Note: the PDK is modified. The flow below ran on IHP SG13G2 with a modified .lib file, in which the cells' delays, pin capacitances and power were randomly rescaled. The results are therefore not those of the original IHP SG13G2. The other PDK files (.lef, .gds, wire RC) are unchanged.

File: src/rtl/gpio_pkg.sv
// Shared definitions for the PicoBlaze GPIO bank: register offsets and address decode.
package gpio_pkg;

  localparam logic [2:0] GPIO_DATA = 3'd0;
  localparam logic [2:0] GPIO_DIR  = 3'd1;
  localparam logic [2:0] GPIO_PIN  = 3'd2;
  localparam logic [2:0] GPIO_POS  = 3'd3;
  localparam logic [2:0] GPIO_NEG  = 3'd4;
  localparam logic [2:0] GPIO_FLAG = 3'd5;
  localparam logic [2:0] GPIO_IE   = 3'd6;

  // A bank spans 8 aligned port addresses, so only the upper five bits select it.
  function automatic logic bank_hit(input logic [7:0] address, input logic [7:0] base);
    return address[7:3] == base[7:3];
  endfunction

endpackage

File: src/rtl/gpio_filter.sv
// Per-pin input conditioning: synchroniser, optional debounce, and edge detection.
module gpio_filter #(
  parameter int SYNC_STAGES = 2,
  parameter int DEBOUNCE    = 0
) (
  input  logic clk,
  input  logic rst,
  input  logic pad,
  output logic filt,
  output logic rise_raw,
  output logic fall_raw
);

  logic [SYNC_STAGES-1:0] sync_q;
  logic                   sync;
  logic                   filt_d;

  // NOTE: sequential state uses non-blocking assignments so every flop samples pre-edge values.
  always_ff @(posedge clk) begin
    if (rst) sync_q <= '0;
    else     sync_q <= {sync_q[SYNC_STAGES-2:0], pad};
  end

  assign sync = sync_q[SYNC_STAGES-1];

  generate
    if (DEBOUNCE == 0) begin : g_bypass
      always_ff @(posedge clk) begin
        if (rst) filt <= 1'b0;
        else     filt <= sync;
      end
    end else begin : g_debounce
      logic [7:0] cnt_q;

      // filt follows sync only after DEBOUNCE consecutive disagreeing cycles.
      always_ff @(posedge clk) begin
        if (rst) begin
          cnt_q <= '0;
          filt  <= 1'b0;
        end else if (sync == filt) begin
          cnt_q <= '0;
        end else if (cnt_q == 8'(DEBOUNCE)) begin
          cnt_q <= '0;
          filt  <= sync;
        end else begin
          cnt_q <= cnt_q + 8'd1;
        end
      end
    end
  endgenerate

  always_ff @(posedge clk) begin
    if (rst) filt_d <= 1'b0;
    else     filt_d <= filt;
  end

  assign rise_raw = filt & ~filt_d;
  assign fall_raw = ~filt & filt_d;

endmodule

File: src/rtl/gpio_bank.sv
// PicoBlaze GPIO bank: register file, interrupt-on-change flags, read mux and interrupt.
module gpio_bank
  import gpio_pkg::*;
#(
  parameter logic [7:0] BASE_ADDR   = 8'h00,
  parameter int         WIDTH       = 8,
  parameter int         SYNC_STAGES = 2,
  parameter int         DEBOUNCE    = 0
) (
  input  logic             clk,
  input  logic             rst,
  input  logic [7:0]       address,
  input  logic [7:0]       value_in,
  input  logic             wen,
  input  logic             ren,
  output logic [7:0]       port_out,
  input  logic [WIDTH-1:0] pad_in,
  output logic [WIDTH-1:0] pad_out,
  output logic [WIDTH-1:0] pad_oe,
  output logic             int_out
);

  logic [WIDTH-1:0] data_q, dir_q, pos_q, neg_q, flag_q, ie_q;
  logic [WIDTH-1:0] filt, rise_raw, fall_raw;
  logic [WIDTH-1:0] wdata, w1c, ioc_edge;
  logic [2:0]       offset;
  logic             hit, wr_en;
  logic [7:0]       rdata;

  for (genvar i = 0; i < WIDTH; i++) begin : g_pin
    gpio_filter #(
      .SYNC_STAGES(SYNC_STAGES),
      .DEBOUNCE   (DEBOUNCE)
    ) u_filter (
      .clk     (clk),
      .rst     (rst),
      .pad     (pad_in[i]),
      .filt    (filt[i]),
      .rise_raw(rise_raw[i]),
      .fall_raw(fall_raw[i])
    );
  end

  assign hit      = bank_hit(address, BASE_ADDR);
  assign offset   = address[2:0];
  assign wr_en    = wen & hit;
  assign wdata    = value_in[WIDTH-1:0];
  assign w1c      = (wr_en && offset == GPIO_FLAG) ? wdata : '0;
  assign ioc_edge = (rise_raw & pos_q) | (fall_raw & neg_q);

  always_ff @(posedge clk) begin
    if (rst) begin
      data_q <= '0;
      dir_q  <= '0;
      pos_q  <= '0;
      neg_q  <= '0;
      ie_q   <= '0;
    end else if (wr_en) begin
      case (offset)
        GPIO_DATA: data_q <= wdata;
        GPIO_DIR:  dir_q  <= wdata;
        GPIO_POS:  pos_q  <= wdata;
        GPIO_NEG:  neg_q  <= wdata;
        GPIO_IE:   ie_q   <= wdata;
        default:   ;
      endcase
    end
  end

  // Clear is applied before the set so a same-cycle edge keeps the flag high.
  always_ff @(posedge clk) begin
    if (rst) begin
      flag_q  <= '0;
      int_out <= 1'b0;
    end else begin
      flag_q  <= (flag_q & ~w1c) | ioc_edge;
      int_out <= |(flag_q & ie_q);
    end
  end

  // NOTE: rdata is given a default before the case so no latch is inferred.
  always_comb begin
    rdata = 8'h00;
    case (offset)
      GPIO_DATA: rdata = 8'(data_q);
      GPIO_DIR:  rdata = 8'(dir_q);
      GPIO_PIN:  rdata = 8'(filt);
      GPIO_POS:  rdata = 8'(pos_q);
      GPIO_NEG:  rdata = 8'(neg_q);
      GPIO_FLAG: rdata = 8'(flag_q);
      GPIO_IE:   rdata = 8'(ie_q);
      default:   rdata = 8'h00;
    endcase
  end

  always_ff @(posedge clk) begin
    if (rst)      port_out <= 8'h00;
    else if (ren) port_out <= hit ? rdata : 8'h00;
  end

  assign pad_out = data_q;
  assign pad_oe  = dir_q;

endmodule

File: config.mk
export PLATFORM = ihp-sg13g2
export DESIGN_NAME = gpio_bank
export DESIGN_NICKNAME = d
export VERILOG_FILES = /design/src/rtl/gpio_pkg.sv /design/src/rtl/gpio_filter.sv /design/src/rtl/gpio_bank.sv
export SDC_FILE = /design/constraint.sdc
export NUM_CORES = 1
export LEC_CHECK = 0
export BUFFER_PORTS_ARGS = -buffer_cell sg13g2_buf_2
export CORE_MARGIN = 25
export CORE_UTILIZATION = 59
export CTS_BUF_LIST = sg13g2_buf_8
export CTS_CLUSTER_DIAMETER = 50
export DETAILED_ROUTE_END_ITERATION = 6
export GPL_TIMING_DRIVEN = 0
export LIB_FILES = /design/modified/sg13g2_stdcell_typ_1p20V_25C.lib
export PLACE_DENSITY = 0.84
export SLEW_MARGIN = 15
export SYNTH_ARGS = -nofsm -noshare
export SYNTH_HDL_FRONTEND = slang
export SYNTH_SLANG_ARGS = --single-unit
export TNS_END_PERCENT = 10
File: constraint.sdc
create_clock -name clk -period 1.9 [get_ports clk]
set_input_delay 0.285 -clock clk [delete_from_list [all_inputs] [get_ports clk]]
set_output_delay 0.285 -clock clk [all_outputs]
set_load 0.01 [all_outputs]
File: ihp-sg13g2_excerpts/config.mk
# Some lines of ihp-sg13g2/config.mk
# The design's config.mk overrides what is set with ?=.
export DONT_USE_CELLS += \
sg13g2_lgcp_1 \
sg13g2_sighold \
sg13g2_slgcp_1 \
sg13g2_dfrbp_2
export CORE_MARGIN ?= 17.5
export PLACE_DENSITY ?= 0.65
export MIN_ROUTING_LAYER    ?= Metal2
export MAX_ROUTING_LAYER    ?= Metal5
File: ihp-sg13g2_excerpts/tech.lef
# Some lines of ihp-sg13g2/lef/sg13g2_tech.lef
LAYER Metal1
  TYPE ROUTING ;
  DIRECTION HORIZONTAL ;
  PITCH 0.42 ;
  WIDTH 0.16 ;
END Metal1
LAYER Metal2
  TYPE ROUTING ;
  DIRECTION VERTICAL ;
  PITCH 0.48 ;
  WIDTH 0.20 ;
END Metal2
LAYER Metal3
  TYPE ROUTING ;
  DIRECTION HORIZONTAL ;
  PITCH 0.42 ;
  WIDTH 0.20 ;
END Metal3
LAYER Metal4
  TYPE ROUTING ;
  DIRECTION VERTICAL ;
  PITCH 0.48 ;
  WIDTH 0.20 ;
END Metal4
LAYER Metal5
  TYPE ROUTING ;
  DIRECTION HORIZONTAL ;
  PITCH 0.42 ;
  WIDTH 0.20 ;
END Metal5
# Some lines of ihp-sg13g2/lef/sg13g2_stdcell.lef
SITE CoreSite
  CLASS CORE ;
  SIZE 0.48 BY 3.78 ;
END CoreSite
File: ihp-sg13g2_excerpts/setRC.tcl
# Some lines of ihp-sg13g2/setRC.tcl
# Resistance in kohm and capacitance in pF, per um of wire. Final timing uses extracted values instead.
set_layer_rc -layer Metal2 -resistance 2.53519E-03 -capacitance 1.69121E-04
set_layer_rc -layer Metal3 -resistance 1.54329E-03 -capacitance 1.82832E-04
set_layer_rc -layer Metal4 -resistance 6.31424E-04 -capacitance 1.66454E-04
set_layer_rc -layer Metal5 -resistance 6.84051E-04 -capacitance 8.57431E-05
set_wire_rc -signal -resistance 2.07259E-03 -capacitance 1.73072E-04
set_wire_rc -clock -resistance 2.48603E-03 -capacitance 1.44812E-04
File: ihp-sg13g2_excerpts/modified/cells.lib
/* Modified .lib (not the original IHP SG13G2 values) */
/* Excerpt of the modified library that the flow read. It holds, for a selection of cell families,
   the type with the most instances after synthesis of the first run. It also covers part of the
   worst setup path after layout of the first run. Some of that path's arcs have their delay table,
   with only the index points near the path's slews and loads. The other tables are samples, cut to
   their first index points. Everything else is left out. */
/* /design/modified/sg13g2_stdcell_typ_1p20V_25C.lib (modified) */
library (sg13g2_stdcell_typ_1p20V_25C) {
  delay_model : table_lookup;
  capacitive_load_unit (1,pf);
  leakage_power_unit : "1pW";
  time_unit : "1ns";
  voltage_unit : "1V";
  nom_voltage : 1.2;
  power_lut_template (POWER_7x7ds1) {
    variable_1 : input_transition_time;
    variable_2 : total_output_net_capacitance;
  }
  lu_table_template (TIMING_DELAY_7x7ds1) {
    variable_1 : input_net_transition;
    variable_2 : total_output_net_capacitance;
  }
  power_lut_template (passive_POWER_7x1ds1) {
    variable_1 : input_transition_time;
  }
  cell (sg13g2_a21oi_1) {
    area : 9.072;
    cell_leakage_power : 155.689;
    pin (Y) {
      direction : "output";
      function : "!((A1*A2)+B1)";
      timing () {
        related_pin : "A1";
        timing_sense : negative_unate;
        timing_type : combinational;
        cell_rise (TIMING_DELAY_7x7ds1) {
          index_1 ("0.0186, 0.0966");
          index_2 ("0.001, 0.0234");
          values ( \
            "0.0539467, 0.205508", \
            "0.083545, 0.242836" \
          );
        }
      }
      internal_power () {
        related_pin : "B1";
        rise_power (POWER_7x7ds1) {
          index_1 ("0.0186, 0.0966");
          index_2 ("0.001, 0.0234, 0.039");
          values ( \
            "0.00163154, 0.00195706, 0.00192703", \
            "0.00158829, 0.00177601, 0.00181095" \
          );
        }
      }
    }
    pin (A1) {
      direction : "input";
      capacitance : 0.00337559;
    }
    pin (A2) {
      direction : "input";
      capacitance : 0.00341543;
    }
    pin (B1) {
      direction : "input";
      capacitance : 0.00322368;
    }
  }
  cell (sg13g2_and2_1) {
    area : 9.072;
    cell_leakage_power : 194.03;
    pin (X) {
      direction : "output";
      function : "(A*B)";
      timing () {
        related_pin : "A";
        timing_sense : positive_unate;
        timing_type : combinational;
        cell_rise (TIMING_DELAY_7x7ds1) {
          index_1 ("0.0186, 0.0966, 0.174");
          index_2 ("0.001, 0.0234");
          values ( \
            "0.0981203, 0.199921", \
            "0.145761, 0.249003", \
            "0.177024, 0.281489" \
          );
        }
      }
    }
    pin (A) {
      direction : "input";
      capacitance : 0.00264426;
    }
    pin (B) {
      direction : "input";
      capacitance : 0.00263756;
    }
  }
  cell (sg13g2_buf_1) {
    area : 7.2576;
    cell_leakage_power : 124.658;
    pin (X) {
      direction : "output";
      function : "A";
    }
    pin (A) {
      direction : "input";
      capacitance : 0.00239919;
    }
  }
  cell (sg13g2_buf_2) {
    area : 9.072;
    pin (X) {
      direction : "output";
      function : "A";
      timing () {
        related_pin : "A";
        timing_sense : positive_unate;
        timing_type : combinational;
        cell_fall (TIMING_DELAY_7x7ds1) {
          index_1 ("0.0186, 0.0966, 0.174");
          index_2 ("0.001, 0.0468, 0.078");
          values ( \
            "0.0872982, 0.175272, 0.22552", \
            "0.13918, 0.229013, 0.279382", \
            "0.17329, 0.265847, 0.316435" \
          );
        }
      }
    }
    pin (A) {
      direction : "input";
      capacitance : 0.00277642;
    }
  }
  cell (sg13g2_dfrbpq_1) {
    area : 48.9888;
    cell_leakage_power : 755.564;
    pin (Q) {
      direction : "output";
      function : "IQ";
      timing () {
        related_pin : "CLK";
        timing_sense : non_unate;
        timing_type : rising_edge;
        cell_rise (TIMING_DELAY_7x7ds1) {
          index_1 ("0.0186, 0.0966");
          index_2 ("0.001, 0.0234");
          values ( \
            "0.214147, 0.303532", \
            "0.26562, 0.355792" \
          );
        }
      }
    }
    pin (CLK) {
      direction : "input";
      capacitance : 0.00376676;
      internal_power () {
        rise_power (passive_POWER_7x1ds1) {
          index_1 ("0.0186, 0.0966, 0.174");
          values ( \
            "0.00883744, 0.0085284, 0.00854952" \
          );
        }
      }
    }
    pin (D) {
      direction : "input";
      capacitance : 0.00193068;
    }
    pin (RESET_B) {
      direction : "input";
      capacitance : 0.00691786;
    }
    ff (IQ,IQN) {
      clear : "RESET_B'";
      clocked_on : "CLK";
      next_state : "D";
    }
  }
  cell (sg13g2_inv_1) {
    area : 5.4432;
    cell_leakage_power : 82.5342;
    pin (Y) {
      direction : "output";
      function : "!(A)";
      timing () {
        related_pin : "A";
        timing_sense : negative_unate;
        timing_type : combinational;
        cell_rise (TIMING_DELAY_7x7ds1) {
          index_1 ("0.0186, 0.0966");
          index_2 ("0.001, 0.0234");
          values ( \
            "0.0246776, 0.101876", \
            "0.0478001, 0.152855" \
          );
        }
      }
    }
    pin (A) {
      direction : "input";
      capacitance : 0.00381371;
    }
  }
  cell (sg13g2_mux2_1) {
    area : 18.144;
    cell_leakage_power : 214.315;
    pin (X) {
      direction : "output";
      function : "(!S*A0)+(S*A1)";
      timing () {
        related_pin : "A0";
        timing_sense : positive_unate;
        timing_type : combinational;
        cell_rise (TIMING_DELAY_7x7ds1) {
          index_1 ("0.0186, 0.0966, 0.174");
          index_2 ("0.001, 0.0234");
          values ( \
            "0.0723191, 0.136964", \
            "0.104828, 0.169777", \
            "0.12695, 0.192716" \
          );
        }
      }
    }
    pin (A0) {
      direction : "input";
      capacitance : 0.00358691;
    }
    pin (A1) {
      direction : "input";
      capacitance : 0.00372115;
    }
    pin (S) {
      direction : "input";
      capacitance : 0.0065149;
    }
  }
  cell (sg13g2_nand2_1) {
    area : 7.2576;
    cell_leakage_power : 73.121;
    pin (Y) {
      direction : "output";
      function : "!(A*B)";
      timing () {
        related_pin : "B";
        timing_sense : negative_unate;
        timing_type : combinational;
        cell_fall (TIMING_DELAY_7x7ds1) {
          index_1 ("0.0966, 0.174, 0.3294");
          index_2 ("0.001, 0.0234, 0.039");
          values ( \
            "0.0590975, 0.163409, 0.227233", \
            "0.0732315, 0.194395, 0.261362", \
            "0.0914098, 0.24511, 0.320457" \
          );
        }
      }
    }
    pin (A) {
      direction : "input";
      capacitance : 0.00317452;
    }
    pin (B) {
      direction : "input";
      capacitance : 0.00327593;
    }
  }
  cell (sg13g2_nor2b_1) {
    area : 9.072;
    cell_leakage_power : 160.217;
    pin (Y) {
      direction : "output";
      function : "!(A+!B_N)";
      internal_power () {
        related_pin : "B_N";
        rise_power (POWER_7x7ds1) {
          index_1 ("0.0186, 0.0966");
          index_2 ("0.001, 0.0234");
          values ( \
            "0.00379828, 0.00394388", \
            "0.00371155, 0.00389792" \
          );
        }
      }
    }
    pin (A) {
      direction : "input";
      capacitance : 0.00295271;
    }
    pin (B_N) {
      direction : "input";
      capacitance : 0.00228859;
    }
  }
  cell (sg13g2_nor4_2) {
    area : 21.7728;
    pin (Y) {
      direction : "output";
      function : "!(A+B+C+D)";
      timing () {
        related_pin : "D";
        timing_sense : negative_unate;
        timing_type : combinational;
        cell_rise (TIMING_DELAY_7x7ds1) {
          index_1 ("0.0966, 0.174");
          index_2 ("0.001, 0.0468, 0.078");
          values ( \
            "0.12894, 0.544641, 0.820924", \
            "0.155571, 0.585326, 0.861341" \
          );
        }
      }
    }
    pin (A) {
      direction : "input";
      capacitance : 0.00581647;
    }
    pin (B) {
      direction : "input";
      capacitance : 0.00577433;
    }
    pin (C) {
      direction : "input";
      capacitance : 0.00572878;
    }
    pin (D) {
      direction : "input";
      capacitance : 0.00558931;
    }
  }
  cell (sg13g2_o21ai_1) {
    area : 9.072;
    cell_leakage_power : 154.501;
    pin (Y) {
      direction : "output";
      function : "!((A1+A2)*B1)";
      timing () {
        related_pin : "A1";
        timing_sense : negative_unate;
        timing_type : combinational;
        cell_rise (TIMING_DELAY_7x7ds1) {
          index_1 ("0.0186, 0.0966");
          index_2 ("0.001, 0.0234");
          values ( \
            "0.0949149, 0.31755", \
            "0.135395, 0.363565" \
          );
        }
      }
    }
    pin (A1) {
      direction : "input";
      capacitance : 0.0052259;
    }
    pin (A2) {
      direction : "input";
      capacitance : 0.00517793;
    }
    pin (B1) {
      direction : "input";
      capacitance : 0.00497493;
    }
  }
  cell (sg13g2_or4_1) {
    area : 14.5152;
    cell_leakage_power : 184.922;
    pin (X) {
      direction : "output";
      function : "(A+B+C+D)";
      timing () {
        related_pin : "A";
        timing_sense : positive_unate;
        timing_type : combinational;
        cell_fall (TIMING_DELAY_7x7ds1) {
          index_1 ("0.0186, 0.0966");
          index_2 ("0.001, 0.0234");
          values ( \
            "0.266445, 0.390808", \
            "0.303889, 0.428222" \
          );
        }
      }
    }
    pin (A) {
      direction : "input";
      capacitance : 0.00287251;
    }
    pin (B) {
      direction : "input";
      capacitance : 0.00277184;
    }
    pin (C) {
      direction : "input";
      capacitance : 0.00273547;
    }
    pin (D) {
      direction : "input";
      capacitance : 0.00264434;
    }
  }
  cell (sg13g2_tiehi) {
    area : 7.2576;
    cell_leakage_power : 46.4529;
    pin (L_HI) {
      direction : "output";
      function : "1";
    }
  }
}
The following results are with the modified .lib, not the original.
## After elaboration in Yosys (flattened, before gate mapping)

Index checks and enable logic that the tools add are counted.

| storage, ports and cells | value |
|---|---|
| input bits | 28 |
| bits in registers | 89 |

| cells by class | value |
|---|---|
| muxes and demuxes | 3 |
| bitwise logic cells | 40 |
| equal/unequal tests | 6 |
| reductions and logical operators | 9 |

Operators by type and width:

| operator | number |
|---|---|
| $pmux W8 S7 | 1 |
| $and A8 B8 Y8 | 4 |
| $and A1 B1 Y1 | 17 |
| $mux W8 | 2 |
| $not A1 Y1 | 16 |
| $or A8 B8 Y8 | 2 |
| $reduce_and A2 Y1 | 5 |
| $eq A3 B3 Y1 const B | 3 |
| $not A8 Y8 | 1 |
| $reduce_or A8 Y1 | 1 |
| $eq A3 B2 Y1 const B | 2 |
| $logic_not A5 Y1 | 1 |
| $eq A3 B1 Y1 const B | 1 |
| $logic_not A3 Y1 | 1 |
| $logic_and A1 B1 Y1 | 1 |

## Depth between registers and ports, before layout

Gate-level depths: netlist of the first run.

| depth | value |
|---|---|
| depth after elaboration | 7 |
| gate-level depth with buffers | 7 |
| gate-level depth less buffers | 4 |

## Hierarchy

From an unflattened synthesis of the first run, not the netlist that was laid out.

| second synthesis, totals | value |
|---|---|
| cell total of the unflattened synthesis | 383 |
| area, all modules | 7781.3 um2 |

Modules (own cells, without submodules):

| module | area an instance (um2) | seq. area each (um2) | cells each | instances |
|---|---|---|---|---|
| gpio_bank | 5633.0 | 2792.4 | 295 | 1 |
| gpio_filter | 268.5 | 196.0 | 11 | 8 |

## Worst setup path after synthesis of the first run

No wires, ideal clock.

| timing | value |
|---|---|
| path type | input-to-reg |
| start | in address[3] |
| end | reg dir_q[7] (netlist: pad_oe[7]) |
| path slack | 218 ps |
| stages on the path | 6 |
| data arrival time | 1498 ps |
| cells stage by stage | or4_1 buf_4 nor4_2 buf_8 nand2b_1 a21oi_1 |

| on the way | value |
|---|---|
| cells in the longest elaborated chain, start to end | 3 |

RTL lines:

| item | RTL line | source |
|---|---|---|
| start: declaration | gpio_bank.sv:12 | `input logic [7:0] address,` |
| $logic_not A5 Y1 | gpio_pkg.sv:14 | `return address[7:3] == base[7:3];` |
| $and A1 B1 Y1 | gpio_bank.sv:46 | `assign wr_en = wen & hit;` |
| $reduce_and A2 Y1 (no source line) | -- |  |
| end signal: assignment | gpio_bank.sv:61 | `GPIO_DIR: dir_q <= wdata;` |
| end: declaration | gpio_bank.sv:23 | `logic [WIDTH-1:0] data_q, dir_q, pos_q, neg_q, flag_q, ie_q;` |

Every way passes these cells.
A chain may end at the register's enable or synchronous reset.

## Worst setup path after layout of the first run

| timing | value |
|---|---|
| start | in address[3] |
| end | reg dir_q[3] (netlist: pad_oe[3]) |

The elaborated chain is that of the path after synthesis.

## The excerpt's cells in the synthesized netlist of the first run

Instances and area:

| library cell | number | area (um2) |
|---|---|---|
| dfrbpq_1 | 89 | 4360.0 |
| nor2b_1 | 63 | 571.5 |
| a21oi_1 | 42 | 381.0 |
| nand2_1 | 41 | 297.6 |
| o21ai_1 | 19 | 172.4 |
| mux2_1 | 18 | 326.6 |
| buf_1 | 15 | 108.9 |
| inv_1 | 13 | 70.8 |
| buf_2 | 10 | 90.7 |
| or4_1 | 5 | 72.6 |
| nor4_2 | 4 | 87.1 |
| and2_1 | 3 | 27.2 |
| tiehi | 1 | 7.3 |
| other types (15) | 85 | 1010.1 |
| total | 408 | 7583.7 |

## Cell delays on the worst setup path of the routed design of the first run

Loads are pin plus wire capacitance. Wire resistance can move a delay away from a plain table lookup.

| start of the path | value |
|---|---|
| path type | input-to-reg |
| arrival at the input port | 0.2850 ns |

Arc by arc:

| library cell | pins | transitions | input wire delay (ns) | input transition (ns) | load capacitance (pF) | cell delay (ns) |
|---|---|---|---|---|---|---|
| buf_2 | A to X | fall to fall | 0.0000 | 0.0001 | 0.0052 | 0.0830 |
| or4_1 | A to X | fall to fall | 0.0001 | 0.0298 | 0.0063 | 0.3010 |
| buf_4 | A to X | fall to fall | 0.0000 | 0.0726 | 0.0072 | 0.1325 |
| buf_2 | A to X | fall to fall | 0.0001 | 0.0324 | 0.0469 | 0.1846 |
| nor4_2 | D to Y | fall to rise | 0.0004 | 0.1155 | 0.0091 | 0.2095 |
| buf_2 | A to X | rise to rise | 0.0001 | 0.2130 | 0.0244 | 0.2346 |
| buf_8 | A to X | rise to rise | 0.0009 | 0.0923 | 0.0267 | 0.1454 |
| buf_2 | A to X | rise to rise | 0.0002 | 0.0420 | 0.0520 | 0.2071 |
| nand2_1 | B to Y | rise to fall | 0.0005 | 0.1608 | 0.0056 | 0.0951 |
| a21oi_1 | A1 to Y | fall to rise | 0.0001 | 0.0626 | 0.0094 | 0.1291 |

| end of the path | value |
|---|---|
| data arrival time | 2.0093 ns |
| data required time | 2.0412 ns |
| path slack | 0.0319 ns |

The following results are with the modified .lib, not the original.
==> summary.md, run 1 <==
| Metric | Value |
|---|---|
| Sequential element share of the synthesized area | `between 50% and 60%` |
| Worst-margin pin slew | `approximately 0.48 ns` |
| Synth warn | `1` |
| Flops & latches, synth | `89` |
| Internal | `2.817 mW` |
| Fraction of layout cells with a size suffix above 1 | `16.03%` |
| Final Hold Vio Count | `0` |
| Total routed wirelength | `16,850 um` |
| Final Net Count | `622` |
| Grt ovf | `0` |
| P per Cell Area | `374.1 mW/mm^2` |
| Max Freq | `535.3 MHz` |
| Cell area after synthesis | `0.007584 mm^2` |
| Ant. Diodes | `0` |
| Setup TNS | `0 ns` |
| Vias per inst | `5.888` |
| CP Max Fanout | `8` |
| Die X-Extent | `between 150 and 200 um` |
| Final Max Slew Viols | `0` |
| Die H | `163.4 um` |
| Die area | `0.02669 mm^2` |
| Initial core utilization | `61.34%` |
| Critical Path AT | `2.01 ns` |
| R2R Setup Slk | `0.70 ns` |
| Finish-stage setup viols | `0` |
| Crit Path Class | `in2reg` |
| DRT iter0 DRCs | `352` |
| RSZ-0062 raised after global routing | `yes` |
| Sequential share of power | `58.3%` |
| Clock Latency Late Sink | `roughly 0.35 ns` |
| IO buf count | `50` |
| Initial antenna violation count | `0` |
| DP HPWL | `12,480 um` |
| Number of max-cap violations | `0` |
| Pre-Repair DR Iteration Count | `4` |
| Synth top area share | `a little under three fifths` |
| Most instantiated library cell after synthesis | `dfrbpq_1` |
| Ports | `53` |
| Combinational Power Share | `5.3%` |
| P&R area growth vs syn | `23.54%` |
| Clock tree sinks | `roughly 90` |
| Final Non-Filler Cells | `599` |
| Crit path required time | `2.04 ns` |
| Metal4 wire length | `1197 um` |
| Setup crit end kind | `flop` |
| P_leak | `241.5 nW` |
| Max-fanout violation count | `1` |
| Switch share | `19.64%` |
| Metal2 wire length | `between 8000 and 9000 um` |
| Tcrit/Tclk final | `around 100%` |
| Synth top area cells | `dfrbpq_1, nor2b_1, a21oi_1, mux2_1, nand2_1` |
| Drt wl/cell | `28.13 um` |
| Core Box Area | `between 0.01 and 0.015 mm^2` |
| Total number of vias | `3,527` |
| Netlist cell types | `28` |
| Maximum buffer depth of the clock tree | `2` |
| N_taps | `0` |
| Largest net degree at the start of global routing | `17` |
| CP startpoint kind | `input port` |
| Post-route ant nets | `0` |
| Failing checks | `max-fanout violations` |
| First-pass GRT wire length | `25,370 um` |
| FP Rows | `29` |
| GP Congestion | `around 0.52` |
| Clock power frac | `36.5%` |
| DRC viols | `0` |
| Slew HR | `80.99%` |
| CTS tree | `done` |
| Cell taking the most area after synthesis | `dfrbpq_1` |
| Worst-path clk slew | `0.05 ns` |
| Post-synthesis area per instance | `around 19 um^2` |
| Gate Count Post-Synth | `~400` |
| Finished Core Util | `75.77%` |
| Inst Count DP | `569` |
| DR WL Metal3 | `7109 um` |
| Dominant synthesized flop cell | `dfrbpq_1` |
| Sw power | `around 0.69 mW` |
| Final min period | `between 1.5 and 2 ns` |
| Synth top cells by count | `dfrbpq_1, nor2b_1, a21oi_1` |
| H-tree level count | `4` |
| Status | `complete, but fails checks` |
| Root buffer cell | `buf_8` |
| Clock buffer count from CTS | `17` |
| Total track usage | `8.729%` |
| Maximum vdd drop | `9.523 mV` |
| Vias in the first global route | `3,453` |
| Worst Clk Skew | `0.005669 ns` |
| Hold Crit Class | `in2reg` |
-- repair_timing --
| item | CTS | global route |
|---|---|---|
| setup endpoints to repair | 39 | 12 |
| gates resized for setup | 8 | 2 |
| pin swaps | 4 | 1 |
| setup buffers | 5 | 1 |
| hold buffers | 0 | 0 |
-- stage by stage --
stage / instance area, um^2 / hold slack [ns] / worst slack, ns / power (mW)
floorplan: 8223 / 0.3561 / 0.2176 / 2.176
global placement: 8676 / 0.3580 / -0.3064 / 2.231
detailed placement: 8843 / 0.3600 / -0.9460 / 2.247
CTS: 9342 / 0.1381 / 0.04987 / 3.505
global route: 9370 / 0.1286 / -0.02050 / 3.603
finish: 9370 / 0.1543 / 0.03187 / 3.505
-- worst max-delay path, cell delays in order --
cell	delay [ns]
buf_2	0.08
or4_1	0.30
buf_4	0.13
buf_2	0.18
nor4_2	0.21
buf_2	0.23
buf_8	0.15
buf_2	0.21
nand2_1	0.10
a21oi_1	0.13
-- cell type report --
class	count	area (um^2)
Clock inverter	7	38.10
Clock buffer	17	401.0
Fill cell	540	2996
Timing Repair Buffer	79	707.6
Tie cell	89	645.9
Sequential cell	89	4360
Inverter	13	70.76
Buffer	27	237.7
Multi-Input combinational cell	278	2908
-- layer usage --
metal / GRT usage [%] / up-vias / part of all wire, %
Metal5: 0 / - / 0.17
Metal4: 0.5302 / 4 / 7.1
Metal3: 13.06 / 195 / 42
Metal2: 22.46 / 1548 / 51
Metal1: - / 1780 / -
-- flip-flops by register name, summed over array words and instances, names as in the netlist --
register / cells
pad_oe: 8
g_pin.u_filter.sync_q: 16
port_out: 8
int_out: 1
flag_q: 8
g_pin.u_filter.filt_d: 8
pad_out: 8
neg_q: 8
g_pin.u_filter.filt: 8
pos_q: 8
ie_q: 8
-- path summary, 6_finish.rpt --
path,start,end,cells after the start
max reg2reg,neg_q[6],port_out[6],4
min reg2reg,g_pin[1].u_filter.sync_q[0],g_pin[1].u_filter.sync_q[1],1
min,pad_in[5],g_pin[5].u_filter.sync_q[0],2
max,address[3],pad_oe[3],10
-- power groups by stage --
stage,sequential (mW),clock (mW),combinational (mW)
finish,2.04,1.28,0.184
global route,2.04,1.36,0.200
CTS,2.04,1.29,0.176
detailed placement,2.07,0,0.174
global placement,2.07,0,0.158
floorplan,2.07,0,0.105
-- logic make-up after synthesis --
group	share of synthesized area [%]
flops	57.49
buf+inv	4.067
mux	6.316
compound gates	11.88
other cells	0.09570
simple gates	20.14
-- cell usage in the layout (no fill, tap or decap), types with 2 or more instances in the layout --
cell type  count
dfrbpq_1      89
tiehi         89
buf_2         71
nor2b_1       63
a21oi_1       42
nand2_1       41
buf_1         31
inv_1         20
buf_8         19
nand2b_1      19
o21ai_1       19
mux2_1        18
a22oi_1       14
nand3_1       11
a221oi_1      10
nor2_1         7
or4_1          5
nor3_1         5
nor4_2         4
mux4_1         4
a21o_1         4
or3_1          3
and2_1         3
buf_4          2
or2_1          2
nand3b_1       2
(Power assumes the default switching activity.)
==> inputs of run 2 (changes only) <==
- ABC_AREA: not set -> 1
- CORE_UTILIZATION: 59 -> 60
- PLACE_DENSITY: 0.84 -> not set
- PLACE_DENSITY_LB_ADDON: not set -> 0.25
- REMOVE_ABC_BUFFERS: not set -> 1
The following results are with the modified .lib, not the original.
==> summary.md, run 2 <==
| Metric | Value |
|---|---|
| Die H | `168.7 um (+3.2%)` |
| Worst Clk Skew | `0.005611 ns (-0.00005754 ns)` |
| FP Rows | `31 (+6.9%)` |
| Gate Count Post-Synth | `590 (+45%)` |
| Cell chain of the critical path | `buf_2 > buf_1 > buf_4 > buf_2 > inv_4 > buf_8 > nand3_1 > nand2b_1 > buf_1 > nand2b_1 > nand3_1 > inv_1` |
| Slew HR | `85.49% (+4.5 points)` |
| N_taps | `0 (unchanged)` |
| Initial core utilization | `61.05% (-0.28 points)` |
| Core Box Area | `0.01384 mm^2 (+12%)` |
| Synth top area cells | `dfrbpq_1, nand2_1, nand4_1, inv_1, nand3_1` |
| H-tree level count | `4 (unchanged)` |
| CP startpoint kind | `input port` |
| Metal4 wire length | `1701 um (+42%)` |
| Crit-path leading delay family | `buffers and inverters` |
| Cell area after synthesis | `0.008448 mm^2 (+11%)` |
| RSZ-0062 raised after global routing | `no` |
| Dominant synthesized flop cell | `dfrbpq_1` |
| Die area | `0.02845 mm^2 (+6.6%)` |
| Fill cell count | `634 (+17%)` |
| Crit path required time | `2.09 ns (+0.05 ns)` |
| Post-route ant nets | `0 (unchanged)` |
| Sequential element share of the synthesized area | `51.61% (-5.9 points)` |
| Finish-stage setup viols | `0 (unchanged)` |
| First-pass GRT wire length | `29,100 um (+15%)` |
| Root buffer cell | `buf_8` |
| Hold Crit Class | `in2reg` |
| Most instantiated library cell after synthesis | `nand2_1` |
| P&R area growth vs syn | `20.79%` |
| Cell count of the worst reg-to-reg path | `6 (+2)` |
| Clock buffer count from CTS | `17 (unchanged)` |
| Pre-Repair DR Iteration Count | `5 (+1)` |
| Mux cell area share after synthesis | `0% (-6.3 points)` |
| Ant. Diodes | `0 (unchanged)` |
| CTS tree | `done` |
| GP Congestion | `0.5270 (+0.98%)` |
| Crit path capture | `pad_out[2]` |
| Final min period | `1.811 ns (-0.05697 ns)` |
| Drt wl/cell | `23.81 um (-15%)` |
| Largest family of logic cells by synthesized area | `simple AND/OR/NAND/NOR gates` |
| Largest net degree at the start of global routing | `17 (unchanged)` |
| Min-delay src | `pad_in[3]` |
| Vias per inst | `5.705 (-3.1%)` |
| P_leak | `273.0 nW (+13%)` |
| CP Max Fanout | `8 (unchanged)` |
| Vias in the first global route | `4,347 (+26%)` |
| Worst-margin pin slew | `0.3637 ns (-0.1129 ns)` |
| Reg-to-Reg Start | `flag_q[1]` |
| Top sig layer | `Metal5` |
| Flops & latches, synth | `89 (unchanged)` |
| DRC viols | `0 (unchanged)` |
| Finished Core Util | `73.75% (-2.0 points)` |
| Xor/xnor cell area share of the yosys netlist | `0% (unchanged)` |
| Clock Latency Late Sink | `0.36 ns (about the same)` |
| DRT iter0 DRCs | `338 (-4.0%)` |
| Die X-Extent | `168.7 um (+3.2%)` |
| Crit Path Class | `in2reg` |
| Tcrit/Tclk final | `95.32% (-3.0 points)` |
| Failing checks | `max-fanout violations` |
| Cell taking the most area after synthesis | `dfrbpq_1` |
| Maximum buffer depth of the clock tree | `2 (unchanged)` |
| Worst Path Buf+Inv | `8 (+2)` |
| Final Net Count | `803 (+29%)` |
| Total track usage | `9.029% (+0.30 points)` |
| Total routed wirelength | `18,570 um (+10%)` |
| Simple-Gate Fraction of Synth Area | `32.90% (+13 points)` |
| Reg2Reg Capture Point | `port_out[1]` |
| Post-synthesis compound-gate area fraction | `3.544% (-8.3 points)` |
| Metal2 wire length | `9169 um (+7.7%)` |
| Biggest register | `g_pin.u_filter.sync_q` |
| DP HPWL | `13,330 um (+6.8%)` |
| Crit. path cell count | `12 (+2)` |
| Total number of vias | `4,450 (+26%)` |
| IO buf count | `52 (+4.0%)` |
| Maximum vdd drop | `10.16 mV (+6.6%)` |
| Synth top area share | `51.61% (-5.9 points)` |
| Grt ovf | `0 (unchanged)` |
| Setup crit end kind | `flop` |
| Final Hold Vio Count | `0 (unchanged)` |
| CP startpoint | `address[0]` |
| Worst-path clk slew | `0.05 ns (about the same)` |
| Most frequent cells in the layout | `nand2_1, inv_1, dfrbpq_1, tiehi, nand4_1` |
| Max-fanout violation count | `1 (unchanged)` |
| Status | `complete, but fails checks` |
| P per Cell Area | `344.9 mW/mm^2 (-7.8%)` |
| Critical Path AT | `2.00 ns (about the same)` |
| DR WL Metal3 | `7675 um (+8.0%)` |
| Crit-path max cell delay | `0.23 ns (-0.07 ns)` |
| Initial antenna violation count | `0 (unchanged)` |
| R2R Setup Slk | `0.88 ns (+0.18 ns)` |
| Hold buffer count at cts | `0 (unchanged)` |
| Ports | `53 (unchanged)` |
| Number of max-cap violations | `0 (unchanged)` |
| Synth warn | `1 (unchanged)` |
| Max Freq | `552.1 MHz (+3.1%)` |
| Max FFs per register | `16 (unchanged)` |
| Post-synthesis area per instance | `14.32 um^2 (-23%)` |
| Tot Pwr | `3.520 mW (+0.41%)` |
| Most common cell after layout, fill and taps aside | `nand2_1` |
| Netlist cell types | `21 (-25%)` |
| Fraction of layout cells with a size suffix above 1 | `13.97% (-2.1 points)` |
| Final Max Slew Viols | `0 (unchanged)` |
| Clock tree sinks | `89 (unchanged)` |
| CP max stage cell | `buf_2` |
| Synth top cells by count | `nand2_1, inv_1, dfrbpq_1` |
==> run 2: cell types whose count changed after synthesis, sizes merged, moves of 18 or more <==
cell and delta:
a21oi -26, inv +99, mux2 -18, nand2 +103, nand2b +22, nand3 +43
nand4 +64, nor2b -62
==> run 2: worst min-delay path by stage <==
| stage | cells after the start | endpoint |
|---|---|---|
| final | 3 | g_pin[3].u_filter.sync_q[0] |
| after CTS | 3 | g_pin[3].u_filter.sync_q[0] |
| after global placement | 2 | g_pin[6].u_filter.sync_q[1] |
| after detailed placement | 2 | g_pin[4].u_filter.sync_q[1] |
| after floorplan | 2 | g_pin[0].u_filter.filt |
| after global routing | 3 | g_pin[3].u_filter.sync_q[0] |
==> run 2: what timing repair did <==
action,in CTS,in global routing
endpoints found under the hold margin,0,0
setup endpoints to repair,46,61
gates cloned,0,0
gates resized for setup,9,10
pin swaps,4,0
setup buffers,17,0
==> run 2: metal layers <==
metal	track usage (%)	vias to the layer above
Metal3	12.76	280
Metal1	-	2233
Metal4	1.343	8
Metal2	23.40	1929
Metal5	0	-
==> run 2: area by class of cell <==
class,instances,area (um^2),share of cell area [%]
flip-flops and latches,89,4360,42.73
multi-input cells,354,3079,30.17
repair buffers,112,1051,10.30
tie cells,89,645.9,6.330
inverters,112,629.6,6.170
clock buffers,17,401.0,3.930
clock inverters,7,38.10,0.3734
==> run 2: tightest hold or removal path: stages <==
cell	delay, ns
buf_2	0.08
nand2_1	0.04
inv_1	0.03
==> run 2: through the flow <==
stage | hold slack, ns | area, um^2 | cells | worst slack [ns] | setup TNS [ns]
2_1_floorplan | 0.3266 | 8711 | 644 | 0.4679 | 0
3_3_place_gp | 0.3276 | 9183 | 696 | -0.3050 | -11.43
3_5_place_dp | 0.3318 | 9517 | 742 | -0.8912 | -37.24
4_1_cts | 0.1046 | 10180 | 782 | 0.03300 | 0
5_1_grt | 0.09562 | 10200 | 780 | 0.001954 | 0
6_report | 0.1192 | 10200 | 780 | 0.08884 | 0
==> run 2: report_power, final <==
part / total (mW) / internal (mW) / switching, mW
logic: 0.188 / 0.0499 / 0.138
registers: 2.05 / 2.04 / 0.00972
clock network: 1.28 / 0.718 / 0.563
==> run 2: kinds of logic (layout without fill, tap and decap cells) <==
logic type	count (synthesis)	after routing
other cells	1	89
compound gates	33	33
buf+inv	146	248
flops	89	89
simple gates	321	321
==> inputs of run 3 (changes only) <==
- PLACE_DENSITY: not set -> 0.91
- PLACE_DENSITY_LB_ADDON: 0.25 -> not set
The following results are with the modified .lib, not the original.
==> summary.md, run 3 (same netlist as run 2, synthesis figures left out) <==
| Metric | Value |
|---|---|
| Final Net Count | `791 (-1.5%)` |
| Ant. Diodes | `0 (unchanged)` |
| Crit-path max cell delay | `0.33 ns (+0.10 ns)` |
| P_leak | `287.5 nW (+5.3%)` |
| CP startpoint | `rst` |
| Die area | `0.02845 mm^2 (unchanged)` |
| Die H | `168.7 um (unchanged)` |
| Max Freq | `543.4 MHz (-1.6%)` |
| Setup crit end kind | `flop` |
| Clock Latency Late Sink | `0.36 ns (about the same)` |
| Area post-placement | `0.009524 mm^2 (about the same)` |
| Largest net degree at the start of global routing | `17 (unchanged)` |
| Number of max-cap violations | `0 (unchanged)` |
| Vias in the first global route | `4,281 (-1.5%)` |
| P per Cell Area | `349.8 mW/mm^2 (+1.4%)` |
| P&R area growth vs syn | `19.14%` |
| CP max stage cell | `buf_1` |
| FP Rows | `31 (unchanged)` |
| Die X-Extent | `168.7 um (unchanged)` |
| IO buf count | `52 (unchanged)` |
| DP HPWL | `13,470 um (+1.1%)` |
| Grt ovf | `0 (unchanged)` |
| Ports | `53 (unchanged)` |
| Most frequent cells in the layout | `nand2_1, inv_1, dfrbpq_1, tiehi, nand4_1` |
| Hold Crit Class | `in2reg` |
| Cell count of the worst reg-to-reg path | `6 (unchanged)` |
| Reg2Reg Capture Point | `port_out[3]` |
| Post-route ant nets | `0 (unchanged)` |
| CP Max Fanout | `8 (unchanged)` |
| Reg-to-Reg Start | `g_pin[3].u_filter.filt` |
| Fraction of layout cells with a size suffix above 1 | `13.02% (-0.95 points)` |
| Max-fanout violation count | `1 (unchanged)` |
| Crit path capture | `pad_out[2]` |
| Cell area after layout | `0.01006 mm^2 (-1.4%)` |
| CTS tree | `done` |
| Crit path required time | `2.09 ns (about the same)` |
| GP Congestion | `0.5273 (about the same)` |
| Max FFs per register | `16 (unchanged)` |
| Clock tree sinks | `89 (unchanged)` |
| Maximum buffer depth of the clock tree | `2 (unchanged)` |
| Worst-path clk slew | `0.05 ns (about the same)` |
| H-tree level count | `4 (unchanged)` |
| Most frequent CP cell | `buf_1` |
| Total routed wirelength | `18,590 um (about the same)` |
| CP startpoint kind | `input port` |
| Initial antenna violation count | `0 (unchanged)` |
| Failing checks | `max-fanout violations` |
| Finish-stage setup viols | `0 (unchanged)` |
| Total track usage | `8.939% (-0.090 points)` |
| Biggest register | `g_pin.u_filter.sync_q` |
| Final min period | `1.840 ns (+0.02916 ns)` |
| Cell chain of the critical path | `buf_2 > buf_1 > buf_2 > inv_4 > buf_1 > buf_1 > buf_1 > nand3_1 > inv_1` |
| Status | `complete, but fails checks` |
| DRT iter0 DRCs | `655 (+94%)` |
| First-pass GRT wire length | `28,670 um (-1.5%)` |
| Hold buffer count at cts | `0 (unchanged)` |
| Vias per inst | `5.805 (+1.7%)` |
| Final Max Slew Viols | `0 (unchanged)` |
| Final Hold Vio Count | `0 (unchanged)` |
| Worst Clk Skew | `0.005633 ns (+0.00002204 ns)` |
| Tcrit/Tclk final | `96.86% (+1.5 points)` |
| Core Box Area | `0.01384 mm^2 (unchanged)` |
| Clock buffer count from CTS | `17 (unchanged)` |
| Slew HR | `83.06% (-2.4 points)` |
| Root buffer cell | `buf_8` |
| Total number of vias | `4,458 (+0.18%)` |
| Worst-margin pin slew | `0.4246 ns (+0.06094 ns)` |
| Final Non-Filler Cells | `768 (-1.5%)` |
| DRC viols | `0 (unchanged)` |
| N_taps | `0 (unchanged)` |
| Crit Path Class | `in2reg` |
| Maximum vdd drop | `10.44 mV (+2.8%)` |
| R2R Setup Slk | `0.87 ns (about the same)` |
| Most common cell after layout, fill and taps aside | `nand2_1` |
| Initial core utilization | `61.05% (unchanged)` |
| Critical Path AT | `2.03 ns (+0.03 ns)` |
| Inst Count DP | `743 (+0.13%)` |
| Pre-Repair DR Iteration Count | `4 (-1)` |
| Drt wl/cell | `24.20 um (+1.7%)` |
-- run 3: cell count changes in the layout (fill, tap and decap cells not counted) --
cell / delta
buf_1: -3
buf_2: -3
buf_4: -6
inv_4: -1
inv_2: +1
-- run 3: final cells by class --
cell class / count / area (um^2)
Fill cell: 597 / 3772
Inverter: 112 / 626.0
Timing Repair Buffer: 100 / 914.5
Multi-Input combinational cell: 354 / 3079
Tie cell: 89 / 645.9
Sequential cell: 89 / 4360
Clock inverter: 7 / 38.10
Clock buffer: 17 / 401.0
-- run 3: how the worst min path moves through the flow --
stage	from	to	slack (ns)	cells past startpoint
after floorplan	g_pin[0].u_filter.sync_q[1]	g_pin[0].u_filter.filt	0.33	2
after global placement	g_pin[5].u_filter.sync_q[0]	g_pin[5].u_filter.sync_q[1]	0.33	2
after detailed placement	g_pin[4].u_filter.sync_q[1]	g_pin[4].u_filter.filt	0.33	2
after CTS	pad_in[2]	g_pin[2].u_filter.sync_q[0]	0.09	3
after global routing	pad_in[2]	g_pin[2].u_filter.sync_q[0]	0.08	3
final	pad_in[2]	g_pin[2].u_filter.sync_q[0]	0.11	3
-- run 3: power by group --
group | switching [mW] | internal (mW) | total, mW
clock network | 0.567 | 0.718 | 1.28
registers | 0.00962 | 2.04 | 2.05
logic | 0.138 | 0.0480 | 0.186
-- run 3: timing repair --
action | CTS | global route
pin swaps | 1 | 2
gates resized for setup | 3 | 13
setup endpoints to repair | 13 | 46
setup buffers | 4 | 0
-- run 3: per-layer routing --
| metal | routed length (um) | up-vias | track usage [%] | part of all wire [%] |
|---|---|---|---|---|
| Metal2 | 8720 | 1867 | 22.42 | 47 |
| Metal5 | 135 | - | 0.03719 | 0.73 |
| Metal1 | - | 2207 | - | - |
| Metal4 | 2247 | 26 | 1.422 | 12 |
| Metal3 | 7485 | 358 | 13.10 | 40 |
-- run 3: critical path: cells and delay by family --
kind | cells | cell delay (ns)
buf+inv | 8 | 1.57
simple gates | 1 | 0.17
-- run 3: metrics by stage --
step                      setup TNS (ns)  hold WS [ns]  power (mW)  utilization [%]  worst slack (ns)
after floorplan                        0        0.3266       2.156                -            0.4679
after global placement            -9.203        0.3277       2.221            66.37           -0.2488
after detailed placement          -26.63        0.3338       2.252            68.83           -0.5474
after CTS                              0       0.09059       3.521            72.49           0.01678
after global routing           -0.004276       0.07949       3.618            72.74         -0.004276
final                                  0        0.1131       3.521            72.74           0.05968
